## src/rtl/tqv_bus_host.sv

```systemverilog
// Bus initiator for the TinyQV peripheral interface: one command in, one strobe sequence on the
// peripheral bus, one response out. All bus and response outputs are registered.
module tqv_bus_host #(
  parameter int unsigned TIMEOUT_CYCLES = 15
) (
  input  logic        clk,
  input  logic        rst_n,
  // Handshakes: a transfer happens on a rising edge where valid & ready are both high;
  // rsp_valid and its payload stay put until that edge, cmd_ready never depends on cmd_valid.
  input  logic        cmd_valid,
  output logic        cmd_ready,
  input  logic        cmd_write,
  input  logic [1:0]  cmd_size,
  input  logic [5:0]  cmd_addr,
  input  logic [31:0] cmd_wdata,
  output logic        rsp_valid,
  input  logic        rsp_ready,
  output logic [31:0] rsp_rdata,
  output logic        rsp_err,
  output logic [5:0]  address,
  output logic [31:0] data_in,
  output logic [1:0]  data_write_n,
  output logic [1:0]  data_read_n,
  input  logic [31:0] data_out,
  input  logic        data_ready,
  output logic [1:0]  o_dbg_state
);

  typedef enum logic [1:0] {ST_IDLE, ST_WRITE, ST_READ, ST_RESP} state_t;

  localparam logic [1:0] SZ_IDLE  = 2'b11;
  localparam logic [7:0] CNT_LAST = 8'(TIMEOUT_CYCLES - 1);

  state_t      r_state, w_state_d;
  logic [5:0]  r_addr, w_addr_d;
  logic [31:0] r_data_in, w_data_in_d;
  logic [1:0]  r_wr_n, w_wr_n_d;
  logic [1:0]  r_rd_n, w_rd_n_d;
  logic        r_rsp_valid, w_rsp_valid_d;
  logic [31:0] r_rdata, w_rdata_d;
  logic        r_err, w_err_d;
  logic [7:0]  r_cnt, w_cnt_d;
  logic        w_cmd_fire;

  function automatic logic [31:0] size_mask(input logic [1:0] sz, input logic [31:0] v);
    case (sz)
      2'b00:   size_mask = {24'h0, v[7:0]};
      2'b01:   size_mask = {16'h0, v[15:0]};
      default: size_mask = v;
    endcase
  endfunction

  assign cmd_ready    = (r_state == ST_IDLE) & rst_n;
  assign w_cmd_fire   = cmd_valid & cmd_ready;
  assign rsp_valid    = r_rsp_valid;
  assign rsp_rdata    = r_rdata;
  assign rsp_err      = r_err;
  assign address      = r_addr;
  assign data_in      = r_data_in;
  assign data_write_n = r_wr_n;
  assign data_read_n  = r_rd_n;
  assign o_dbg_state  = r_state;

  always_comb begin
    w_state_d     = r_state;
    w_addr_d      = r_addr;
    w_data_in_d   = r_data_in;
    w_wr_n_d      = r_wr_n;
    w_rd_n_d      = r_rd_n;
    w_rsp_valid_d = r_rsp_valid;
    w_rdata_d     = r_rdata;
    w_err_d       = r_err;
    w_cnt_d       = r_cnt;
    case (r_state)
      ST_IDLE: begin
        if (w_cmd_fire) begin
          w_addr_d = cmd_addr;
          if (cmd_size == SZ_IDLE) begin
            // Illegal size never touches the bus.
            w_state_d     = ST_RESP;
            w_rsp_valid_d = 1'b1;
            w_err_d       = 1'b1;
            w_rdata_d     = '0;
          end else if (cmd_write) begin
            w_state_d   = ST_WRITE;
            w_data_in_d = size_mask(cmd_size, cmd_wdata);
            w_wr_n_d    = cmd_size;
          end else begin
            w_state_d = ST_READ;
            w_rd_n_d  = cmd_size;
            w_cnt_d   = '0;
          end
        end
      end
      ST_WRITE: begin
        w_state_d     = ST_RESP;
        w_wr_n_d      = SZ_IDLE;
        w_rsp_valid_d = 1'b1;
        w_err_d       = 1'b0;
        w_rdata_d     = '0;
      end
      ST_READ: begin
        w_cnt_d = r_cnt + 8'd1;
        // r_rd_n still carries the size code of the read in progress.
        if (data_ready) begin
          w_state_d     = ST_RESP;
          w_rd_n_d      = SZ_IDLE;
          w_rsp_valid_d = 1'b1;
          w_err_d       = 1'b0;
          w_rdata_d     = size_mask(r_rd_n, data_out);
        end else if (r_cnt == CNT_LAST) begin
          w_state_d     = ST_RESP;
          w_rd_n_d      = SZ_IDLE;
          w_rsp_valid_d = 1'b1;
          w_err_d       = 1'b1;
          w_rdata_d     = '0;
        end
      end
      ST_RESP: begin
        if (rsp_ready) begin
          w_state_d     = ST_IDLE;
          w_rsp_valid_d = 1'b0;
        end
      end
      default: w_state_d = ST_IDLE;
    endcase
  end

  always_ff @(posedge clk) begin
    if (!rst_n) begin
      r_state     <= ST_IDLE;
      r_addr      <= '0;
      r_data_in   <= '0;
      r_wr_n      <= SZ_IDLE;
      r_rd_n      <= SZ_IDLE;
      r_rsp_valid <= 1'b0;
      r_rdata     <= '0;
      r_err       <= 1'b0;
      r_cnt       <= '0;
    end else begin
      r_state     <= w_state_d;
      r_addr      <= w_addr_d;
      r_data_in   <= w_data_in_d;
      r_wr_n      <= w_wr_n_d;
      r_rd_n      <= w_rd_n_d;
      r_rsp_valid <= w_rsp_valid_d;
      r_rdata     <= w_rdata_d;
      r_err       <= w_err_d;
      r_cnt       <= w_cnt_d;
    end
  end

endmodule
```

## config.mk

```make
export PLATFORM = asap7
export DESIGN_NAME = tqv_bus_host
export DESIGN_NICKNAME = d
export VERILOG_FILES = /design/src/rtl/tqv_bus_host.sv
export SDC_FILE = /design/constraint.sdc
export NUM_CORES = 1
export LEC_CHECK = 0
export ABC_AREA = 1
export BUFFER_PORTS_ARGS = -buffer_cell BUFx2_ASAP7_75t_R
export CORE_MARGIN = 3
export CORE_UTILIZATION = 55
export CORNER = BC
export DETAILED_ROUTE_END_ITERATION = 8
export PLACE_DENSITY = 0.82
export SETUP_SLACK_MARGIN = 2.0
export SLEW_MARGIN = 10
export SYNTH_ARGS = -nofsm -noshare
export SYNTH_HDL_FRONTEND = slang
export SYNTH_SLANG_ARGS = --single-unit
```

## constraint.sdc

```tcl
# times in ps, capacitances in fF
create_clock -name clk -period 590 [get_ports clk]
set_clock_uncertainty 20 [all_clocks]
set_input_delay 29.5 -clock clk [delete_from_list [all_inputs] [get_ports clk]]
set_output_delay 29.5 -clock clk [all_outputs]
set_load 10 [all_outputs]
```

==> results of run 1 <==
[cell usage after synthesis (all sizes together)]
cell type,n
AND4,1
BUF,24
OAI21,11
OA21,14
AOI211,8
NOR3,1
INV,115
AND3,9
AO21,29
AND2,9
NAND3,19
NAND2,106
AOI21,65
DFFHQN,86
NOR2,28
[registers in the layout, indices dropped and copies added, names as in the netlist]
register,count
rsp_rdata,32
data_read_n,2
data_in,32
address,6
data_write_n,2
rsp_valid,1
rsp_err,1
o_dbg_state,2
r_cnt,8
[kinds of logic after synthesis]
logic type | Yosys count
and+or+nand+nor | 173
DFF | 86
buffers and inverters | 139
AOI/OAI and AO/OA | 127
[through the flow]
| step | utilization | instance area (um2) |
|---|---|---|
| after floorplan | - | 64.4 |
| after global placement | 0.670 | 75.8 |
| after detailed placement | 0.670 | 75.8 |
| after CTS | 0.782 | 88.5 |
| after global routing | 0.802 | 90.8 |
| final | 0.802 | 90.8 |
[cell type report]
class | count | share of cell area
multi-input combinational | 300 | 0.350
sequential | 86 | 0.276
timing repair buffer | 340 | 0.273
inverter | 115 | 0.0575
tap | 78 | 0.0251
clock buffer | 14 | 0.0181
[layer usage]
layer,share of wire,track usage,vias up,wire [um]
M2,0.31,0.140,2839,603
M3,0.47,0.147,336,899
M1,-,-,2255,-
M5,0.087,0.0457,4,167
M7,0.0031,0,-,6
M4,0.13,0.0482,110,244
M6,0,0,2,0
[worst max-delay path by stage]
stage                                      startpoint                           end  cells past startpoint  slack [ps]
after detailed placement                        rst_n  data_write_n[0]$_SDFFE_PN1P_                      8         216
after global placement                          rst_n  data_write_n[0]$_SDFFE_PN1P_                      8         219
final                                           rst_n  data_write_n[0]$_SDFFE_PN1P_                     10         233
after CTS                 o_dbg_state[0]$_SDFFE_PN0P_  data_write_n[0]$_SDFFE_PN1P_                      7         253
after global routing                            rst_n  data_write_n[1]$_SDFFE_PN1P_                     10         229
after floorplan           o_dbg_state[1]$_SDFFE_PN0P_    rsp_rdata[10]$_SDFFE_PN0P_                      8         385
[critical path, cell delays in order]
cell and delay, ps:
BUFx2 11, BUFx2 12, BUFx2 27, INVx2 49, NOR3x2 45, NAND3x2 62, INVx3 66, NOR2x1 26
NAND2x1 11, NAND2x1 9
[repair_timing]
| item | CTS | global route |
|---|---|---|
| endpoints found under the hold margin | 78 | 22 |
| hold buffers | 152 | 31 |
| gates resized for setup | 0 | 0 |
| setup buffers | 0 | 0 |
[power breakdown]
group          leakage (nW)  internal [W]  total [W]  switching [W]
combinational          41.1     0.0000789   0.000230       0.000151
sequential             14.0      0.000245   0.000255      0.0000102
clock                  1.32     0.0000676   0.000140      0.0000723
==> flow_metrics.py, run 1 <==
metrics = {
    "outcome": {
        "status": "finished, violations left",
        "violations": "negative hold slack",
    },
    "clocking": {
        "insertion_delay_ps": 47,
        "cts_made_buffers": 9,
        "root_buffer": "BUFx4",
        "cts.path.max_buffers": 2,
        "cts_tree": "done",
        "htreeDepth": 3,
        "cts_sinks": 86,
        "clk_pin_slew_ps": 19,
    },
    "place": {
        "dpl.hpwl_mm": 1.28,
        "io_buffers": 156,
        "dp_slack_ps": 216,
        "place_congestion": 0.528,
        "dp.cells": 736,
    },
    "floorplan": {
        "die_w_um": 16.8,
        "initial_utilization": 0.569,
        "io_pins": 157,
        "core_um2": 113,
        "floorplan.rows": 39,
        "dieHeight_um": 16.8,
        "die_area_um2": 283,
    },
    "global_route": {
        "grt_use_total": 0.0774,
        "first_global_vias": 5438,
        "overflow": 0,
        "grt_pass1_wl_mm": 2.79,
        "grt_max_degree": 49,
    },
    "min_path": {
        "hold_start": "cmd_wdata[27]",
        "hp-class": "in2reg",
        "hold_path_depth": 5,
        "hold_end": "data_in[27]$_SDFFE_PN0P_",
    },
    "worst_setup_path": {
        "r2r_slack_ps": 240,
        "reg2reg_to": "data_write_n[0]$_SDFFE_PN1P_",
        "crit_path_end_kind": "flip-flop",
        "rr_worst_depth": 7,
        "required_ps": 608,
        "criticalPathCategory": "in2reg",
        "crit-reg2reg-launch": "o_dbg_state[0]$_SDFFE_PN0P_",
        "worstPathArrival_ps": 374,
        "crit_path_start_kind": "primary input",
        "crit_fanout": 34,
    },
    "routing": {
        "vias_per_cell": 5.94,
        "drt_iter0_markers": 88,
        "ant_nets": 0,
        "wl_per_cell_um": 2.06,
        "first_pass_iters": 4,
        "vias": 5546,
        "wl_mm": 1.92,
        "drc_errors": 0,
    },
    "sta": {
        "worst_slew_pin_slew_ps": 178,
        "finalCriticalPeriod_ps": 357,
        "hold_viol_final": 1,
        "period_share": 0.604,
        "drv_slew": 0,
        "worst_slack_ps": 233,
        "fin_tns_setup_ps": 0,
        "relSlewSlack": 0.443,
        "rsz0062_at_grt": "false",
        "fin_hold_ws_ps": -0.111,
        "max_freq_mhz": 2800,
        "setup-violations-final": 0,
    },
    "layout": {
        "drive_above_1_share": 0.463,
        "multi_input_area_um2": 31.8,
        "seqCellArea_um2": 25.1,
        "instances_no_fill": 933,
        "area_delta_synth_final_pct": 40.9,
        "final_cell_mix": "BUFx2, INVx1, NAND2x1, DFFHQNx1, AOI21x1",
        "nFillCells": 473,
        "nets": 930,
        "antenna-diode-count": 0,
        "final_common_cell": "BUFx2",
    },
    "synthesis": {
        "syn_area_um2": 64.4,
        "syn_inst": 525,
        "synth.distinct_cells": 27,
        "yosys.area_share.simple": 0.272,
        "synth_compound_area_frac": 0.221,
        "avgSynthCellArea_um2": 0.123,
        "synthTopCellsByArea": "DFFHQNx1, NAND2x1, AOI21x1",
        "synth_top_area_cell": "DFFHQNx1",
        "synth-xor-area-share": 0,
        "synth-seq-cells": 86,
        "syn-num-nets": 603,
        "synth_comb_area_leader": "simple AND/OR/NAND/NOR gates",
        "synth_top_area_frac": 0.389,
        "synthAdderAreaFrac": 0,
        "synth_warnings": 1,
        "seq_area_frac_synth": 0.389,
    },
    "power": {
        "finalPower_w": 0.000625,
        "ir_worst_vdd_uv": 2810,
        "power_leakage_nw": 56.4,
        "power_per_cell_area_mw_per_mm2": 6880,
    },
    "flow_run": {
        "max_cap_violations": 0,
    },
}
No activity file was read; power rests on OpenSTA's default activity.
==> inputs of run 2 (changes only) <==
--- a/config.mk
+++ b/config.mk
@@ -8,10 +8,10 @@
 export ABC_AREA = 1
 export BUFFER_PORTS_ARGS = -buffer_cell BUFx2_ASAP7_75t_R
 export CORE_MARGIN = 3
-export CORE_UTILIZATION = 55
+export CORE_UTILIZATION = 48
 export CORNER = BC
 export DETAILED_ROUTE_END_ITERATION = 8
-export PLACE_DENSITY = 0.82
+export PLACE_DENSITY = 0.76
 export SETUP_SLACK_MARGIN = 2.0
 export SLEW_MARGIN = 10
 export SYNTH_ARGS = -nofsm -noshare
==> constraint.sdc (replaced) <==
# times in ps, capacitances in fF
create_clock -name clk -period 310 [get_ports clk]
set_clock_uncertainty 20 [all_clocks]
set_input_delay 15.5 -clock clk [delete_from_list [all_inputs] [get_ports clk]]
set_output_delay 15.5 -clock clk [all_outputs]
set_load 10 [all_outputs]
==> flow_metrics.py, run 2 (synthesis results as in run 1) <==
metrics = {
    "outcome": {
        "status": "finished, final reports clean",
    },
    "routing": {
        "first_pass_iters": 3,
        "wl_mm": 2.07,
        "wl_m2_um": 614,
        "vias_per_cell": 5.92,
        "wl_per_cell_um": 1.98,
        "drt_iter0_markers": 87,
        "wl_m4_um": 281,
        "vias": 6195,
        "ant_nets": 0,
        "drc_errors": 0,
        "m3WireLength_mm": 1.00,
    },
    "worst_setup_path": {
        "crit_path_start_kind": "flip-flop",
        "crit_path_end_kind": "flip-flop",
        "required_ps": 338,
        "worstPathArrival_ps": 305,
        "criticalPathCategory": "reg2reg",
        "crit_fanout": 34,
    },
    "place": {
        "place_congestion": 0.549,
        "dp_slack_ps": 43.6,
        "dpl.hpwl_mm": 1.31,
        "io_buffers": 156,
    },
    "min_path": {
        "hp-class": "in2reg",
    },
    "sta": {
        "worst_slack_ps": 32.6,
        "period_share": 0.895,
        "hold_viol_final": 0,
        "max_freq_mhz": 3600,
        "rsz0062_at_grt": "false",
        "drv_slew": 0,
        "fin_tns_setup_ps": 0,
        "relSlewSlack": 0.641,
        "worst_slew_pin_slew_ps": 115,
        "setup-violations-final": 0,
        "finalCriticalPeriod_ps": 277,
    },
    "global_route": {
        "first_global_vias": 5410,
        "grt_use_total": 0.0701,
        "grt_max_degree": 35,
        "grt_pass1_wl_mm": 2.72,
        "overflow": 0,
    },
    "clocking": {
        "insertion_delay_ps": 48,
        "htreeDepth": 3,
        "clk_pin_slew_ps": 20,
        "cts_tree": "done",
        "cts_sinks": 86,
        "cts.path.max_buffers": 2,
        "root_buffer": "BUFx4",
        "postCtsSetupBuffers": 0,
        "cts_made_buffers": 9,
    },
    "power": {
        "power_per_cell_area_mw_per_mm2": 13000,
        "p_comb_frac": 0.363,
        "seq_power_share": 0.374,
        "p_sw_frac": 0.355,
        "power_leakage_nw": 64.7,
        "clkPwrFrac": 0.263,
        "ir_worst_vdd_uv": 4130,
        "p_sw_w": 0.000461,
        "p_int_w": 0.000838,
    },
    "floorplan": {
        "die_w_um": 17.6,
        "dieHeight_um": 17.6,
        "die_area_um2": 309,
        "core_um2": 131,
        "initial_utilization": 0.492,
        "floorplan.rows": 42,
        "io_pins": 157,
    },
    "layout": {
        "multi_input_area_um2": 31.8,
        "final_common_cell": "BUFx2",
        "drive_above_1_share": 0.523,
        "nets": 1036,
        "final_cell_mix": "BUFx2, INVx1, NAND2x1, DFFHQNx1, AOI21x1",
        "area_delta_synth_final_pct": 54.4,
        "nFillCells": 546,
        "seqCellArea_um2": 25.1,
        "antenna-diode-count": 0,
    },
    "flow_run": {
        "max_cap_violations": 0,
    },
}
run 2: changes by cell type in the layout (fill, tap and decap cells not counted):
cell    before  now
BUFx6f       0    1
BUFx12       2    1
BUFx24       0    2
BUFx3        1    4
BUFx2      341  444
run 2: layer usage:
metal | up-vias | global-route usage | share of wire
M1 | 2469 | - | -
M2 | 3214 | 0.121 | 0.30
M3 | 403 | 0.137 | 0.48
M4 | 107 | 0.0475 | 0.14
M5 | 2 | 0.0409 | 0.083
M6 | 0 | 0 | 0
M7 | - | 0 | 0
run 2: what timing repair did:
item | CTS | global route
gates resized for setup | 0 | 0
hold endpoints to repair | 82 | 48
hold buffers | 154 | 131
run 2: path summary, 6_finish.rpt:
path,from,end,slack [ps],depth (start not counted)
max reg2reg,o_dbg_state[0]$_SDFFE_PN0P_,data_in[21]$_SDFFE_PN0P_,33,8
min reg2reg,data_in[27]$_SDFFE_PN0P_,data_in[27]$_SDFFE_PN0P_,21,1
max,o_dbg_state[0]$_SDFFE_PN0P_,data_in[21]$_SDFFE_PN0P_,33,8
min,cmd_valid,rsp_err$_SDFFE_PN0P_,1,6
run 2: final cells by class:
type                       count  share of cell area
inverter                     115              0.0525
clock buffer                  16              0.0237
multi-input combinational    300               0.319
timing repair buffer         446               0.328
sequential                    86               0.252
tap                           84              0.0246
run 2: metrics by stage:
stage               hold WS [ps]  instances  area [um2]  total power [W]  utilization
floorplan                  -2.97        525        64.4         0.000821            -
global placement            9.62        746        76.4         0.000884        0.583
detailed placement          10.0        746        76.4         0.000887        0.583
CTS                        -38.5        916        90.0          0.00126        0.686
global route              -0.402       1047        99.5          0.00133        0.759
finish                      1.02       1047        99.5          0.00130        0.759
run 2: power by group through the flow:
stage,Combinational (W),Sequential [W],Clock (W)
2_1_floorplan,0.000326,0.000494,0
3_3_place_gp,0.000382,0.000502,0
3_5_place_dp,0.000385,0.000502,0
4_1_cts,0.000432,0.000486,0.000343
5_1_grt,0.000488,0.000487,0.000354
6_report,0.000471,0.000486,0.000342
run 2: worst max-delay path, stage by stage, from the launching register on:
cell and delay [ps]:
DFFHQNx1 70, NAND2x2 25, NOR3x2 26, NAND3x2 20
INVx3 37, NAND3x1 23, BUFx2 17, AOI21x1 7
BUFx2 17
==> inputs of run 3 (changes only) <==
--- a/config.mk
+++ b/config.mk
@@ -7,6 +7,7 @@
 export LEC_CHECK = 0
 export ABC_AREA = 1
 export BUFFER_PORTS_ARGS = -buffer_cell BUFx2_ASAP7_75t_R
+export CORE_ASPECT_RATIO = 1.5
 export CORE_MARGIN = 3
 export CORE_UTILIZATION = 48
 export CORNER = BC
==> flow_metrics.py, run 3 (synthesis results as in run 1) <==
metrics = {
    "sta": {
        "fin_tns_setup_ps": 0,
        "hold_viol_final": 0,
        "relSlewSlack": 0.386,
        "rsz0062_at_grt": "false",
        "setup-violations-final": 0,
        "finalCriticalPeriod_ps": 278,
        "max_freq_mhz": 3600,
        "period_share": 0.896,
        "worst_slew_pin_slew_ps": 196,
        "drv_slew": 0,
    },
    "worst_setup_path": {
        "r2r_slack_ps": 32,
        "reg2reg_to": "data_in[17]$_SDFFE_PN0P_",
        "cp_num_buf_inv": 3,
        "required_ps": 337,
        "crit_path_top_delay_cell": "DFFHQNx1",
        "cpPeakStageDelay_ps": 70,
        "critical-path-top-delay-family": "simple AND/OR/NAND/NOR gates",
        "worstPathArrival_ps": 305,
        "crit_fanout": 34,
        "crit_path_frequent_cell": "BUFx2",
        "rr_worst_depth": 8,
        "crit_path_start_kind": "flip-flop",
        "crit_path_end_kind": "flip-flop",
        "criticalPathCategory": "reg2reg",
        "crit-reg2reg-launch": "o_dbg_state[0]$_SDFFE_PN0P_",
        "path_cells": "NAND2x2 -> NOR3x2 -> NAND3x2 -> INVx3 -> NAND3x1 -> BUFx2 -> AOI21x1 -> BUFx2",
    },
    "floorplan": {
        "die_area_um2": 312,
        "io_pins": 157,
        "dieHeight_um": 20.2,
        "floorplan.rows": 51,
        "die_w_um": 15.5,
        "core_um2": 129,
        "initial_utilization": 0.498,
    },
    "clocking": {
        "insertion_delay_ps": 48,
        "root_buffer": "BUFx4",
        "cts_sinks": 86,
        "htreeDepth": 3,
        "cts_made_buffers": 9,
        "cts_tree": "done",
        "clk_pin_slew_ps": 19,
        "postCtsSetupBuffers": 0,
        "cts.path.max_buffers": 2,
    },
    "global_route": {
        "first_global_vias": 5356,
        "grt_pass1_wl_mm": 2.76,
        "grt_max_degree": 45,
        "overflow": 0,
        "grt_use_total": 0.0691,
    },
    "routing": {
        "drt_iter0_markers": 62,
        "top_layer": "M5",
        "vias": 6077,
        "wl_mm": 2.08,
        "drc_errors": 0,
        "vias_per_cell": 5.76,
        "wl_m2_um": 647,
        "first_pass_iters": 4,
        "wl_per_cell_um": 1.97,
        "ant_nets": 0,
        "wl_m4_um": 203,
        "m3WireLength_mm": 1.08,
    },
    "place": {
        "dpl_cell_area_um2": 76.9,
        "dpl.hpwl_mm": 1.35,
        "io_buffers": 156,
        "place_congestion": 0.540,
    },
    "layout": {
        "design_area_um2": 98.9,
        "final_common_cell": "BUFx2",
        "drive_above_1_share": 0.518,
        "nets": 1027,
        "nFillCells": 594,
        "antenna-diode-count": 0,
        "area_delta_synth_final_pct": 53.4,
        "final_cell_mix": "BUFx2, INVx1, NAND2x1, DFFHQNx1, AOI21x1",
    },
    "min_path": {
        "hp-class": "in2reg",
        "hold_end": "rsp_err$_SDFFE_PN0P_",
        "hold_start": "cmd_valid",
        "hold_path_depth": 6,
    },
    "power": {
        "power_per_cell_area_mw_per_mm2": 12600,
        "ir_worst_vdd_uv": 3600,
        "power_leakage_nw": 63.5,
    },
    "outcome": {
        "status": "finished, final reports clean",
    },
    "flow_run": {
        "max_cap_violations": 0,
    },
}
run 3: cell count changes in the layout (fill, tap and decap cells not counted):
cell    before  now
BUFx24       2    0
BUFx4f       1    0
BUFx12       1    3
INVx3        2    4
BUFx2      444  433
run 3: worst max-delay path by stage:
stage | end | depth (start not counted) | startpoint
6_report | data_in[17]$_SDFFE_PN0P_ | 8 | o_dbg_state[0]$_SDFFE_PN0P_
5_1_grt | data_in[17]$_SDFFE_PN0P_ | 8 | o_dbg_state[0]$_SDFFE_PN0P_
4_1_cts | data_write_n[0]$_SDFFE_PN1P_ | 7 | o_dbg_state[0]$_SDFFE_PN0P_
3_5_place_dp | data_write_n[0]$_SDFFE_PN1P_ | 7 | o_dbg_state[0]$_SDFFE_PN0P_
3_3_place_gp | data_write_n[1]$_SDFFE_PN1P_ | 7 | o_dbg_state[0]$_SDFFE_PN0P_
2_1_floorplan | rsp_rdata[10]$_SDFFE_PN0P_ | 8 | o_dbg_state[1]$_SDFFE_PN0P_
run 3: through the flow:
| stage | cells | power, W | setup slack [ps] | hold slack, ps | util |
|---|---|---|---|---|---|
| global route | 1055 | 0.00127 | 24.8 | 0.808 | 0.764 |
| global placement | 764 | 0.000884 | 56.9 | 9.73 | 0.594 |
| floorplan | 525 | 0.000821 | 105 | -2.97 | - |
| finish | 1055 | 0.00124 | 32.3 | 0.0987 | 0.764 |
| CTS | 937 | 0.00121 | 52.9 | -37.5 | 0.698 |
| detailed placement | 764 | 0.000887 | 52.3 | 9.93 | 0.594 |
run 3: final cells by class:
class,instances,area (um2),area share
clock buffer,13,1.69,0.0171
tap,102,2.97,0.0301
multi-input combinational,300,31.8,0.321
sequential,86,25.1,0.254
clock inverter,2,0.146,0.00147
timing repair buffer,437,32.0,0.324
inverter,115,5.22,0.0528
run 3: metal layers:
layer,GRT usage,up-vias
M1,-,2450
M2,0.119,3200
M3,0.143,319
M4,0.0406,108
M5,0.0360,0
M6,0,0
M7,0,-
run 3: report_power, final:
group          leakage [nW]  switching, W  total (W)  internal (W)
combinational          48.0      0.000296   0.000470      0.000174
sequential             14.0     0.0000192   0.000486      0.000466
clock                  1.51      0.000145   0.000287      0.000142
total                  63.5      0.000460    0.00124      0.000782
run 3: timing repair:
action | in CTS | in global routing
endpoints found under the setup margin | 0 | 0
hold endpoints to repair | 83 | 48
resized for setup | 0 | 0
hold buffers | 158 | 118
run 3: worst min-delay path, cell delays in order:
cell     delay, ps
BUFx2           10
INVx1           10
OA21x2          19
AOI21x1          9
NAND3x1         10
AOI21x1          7
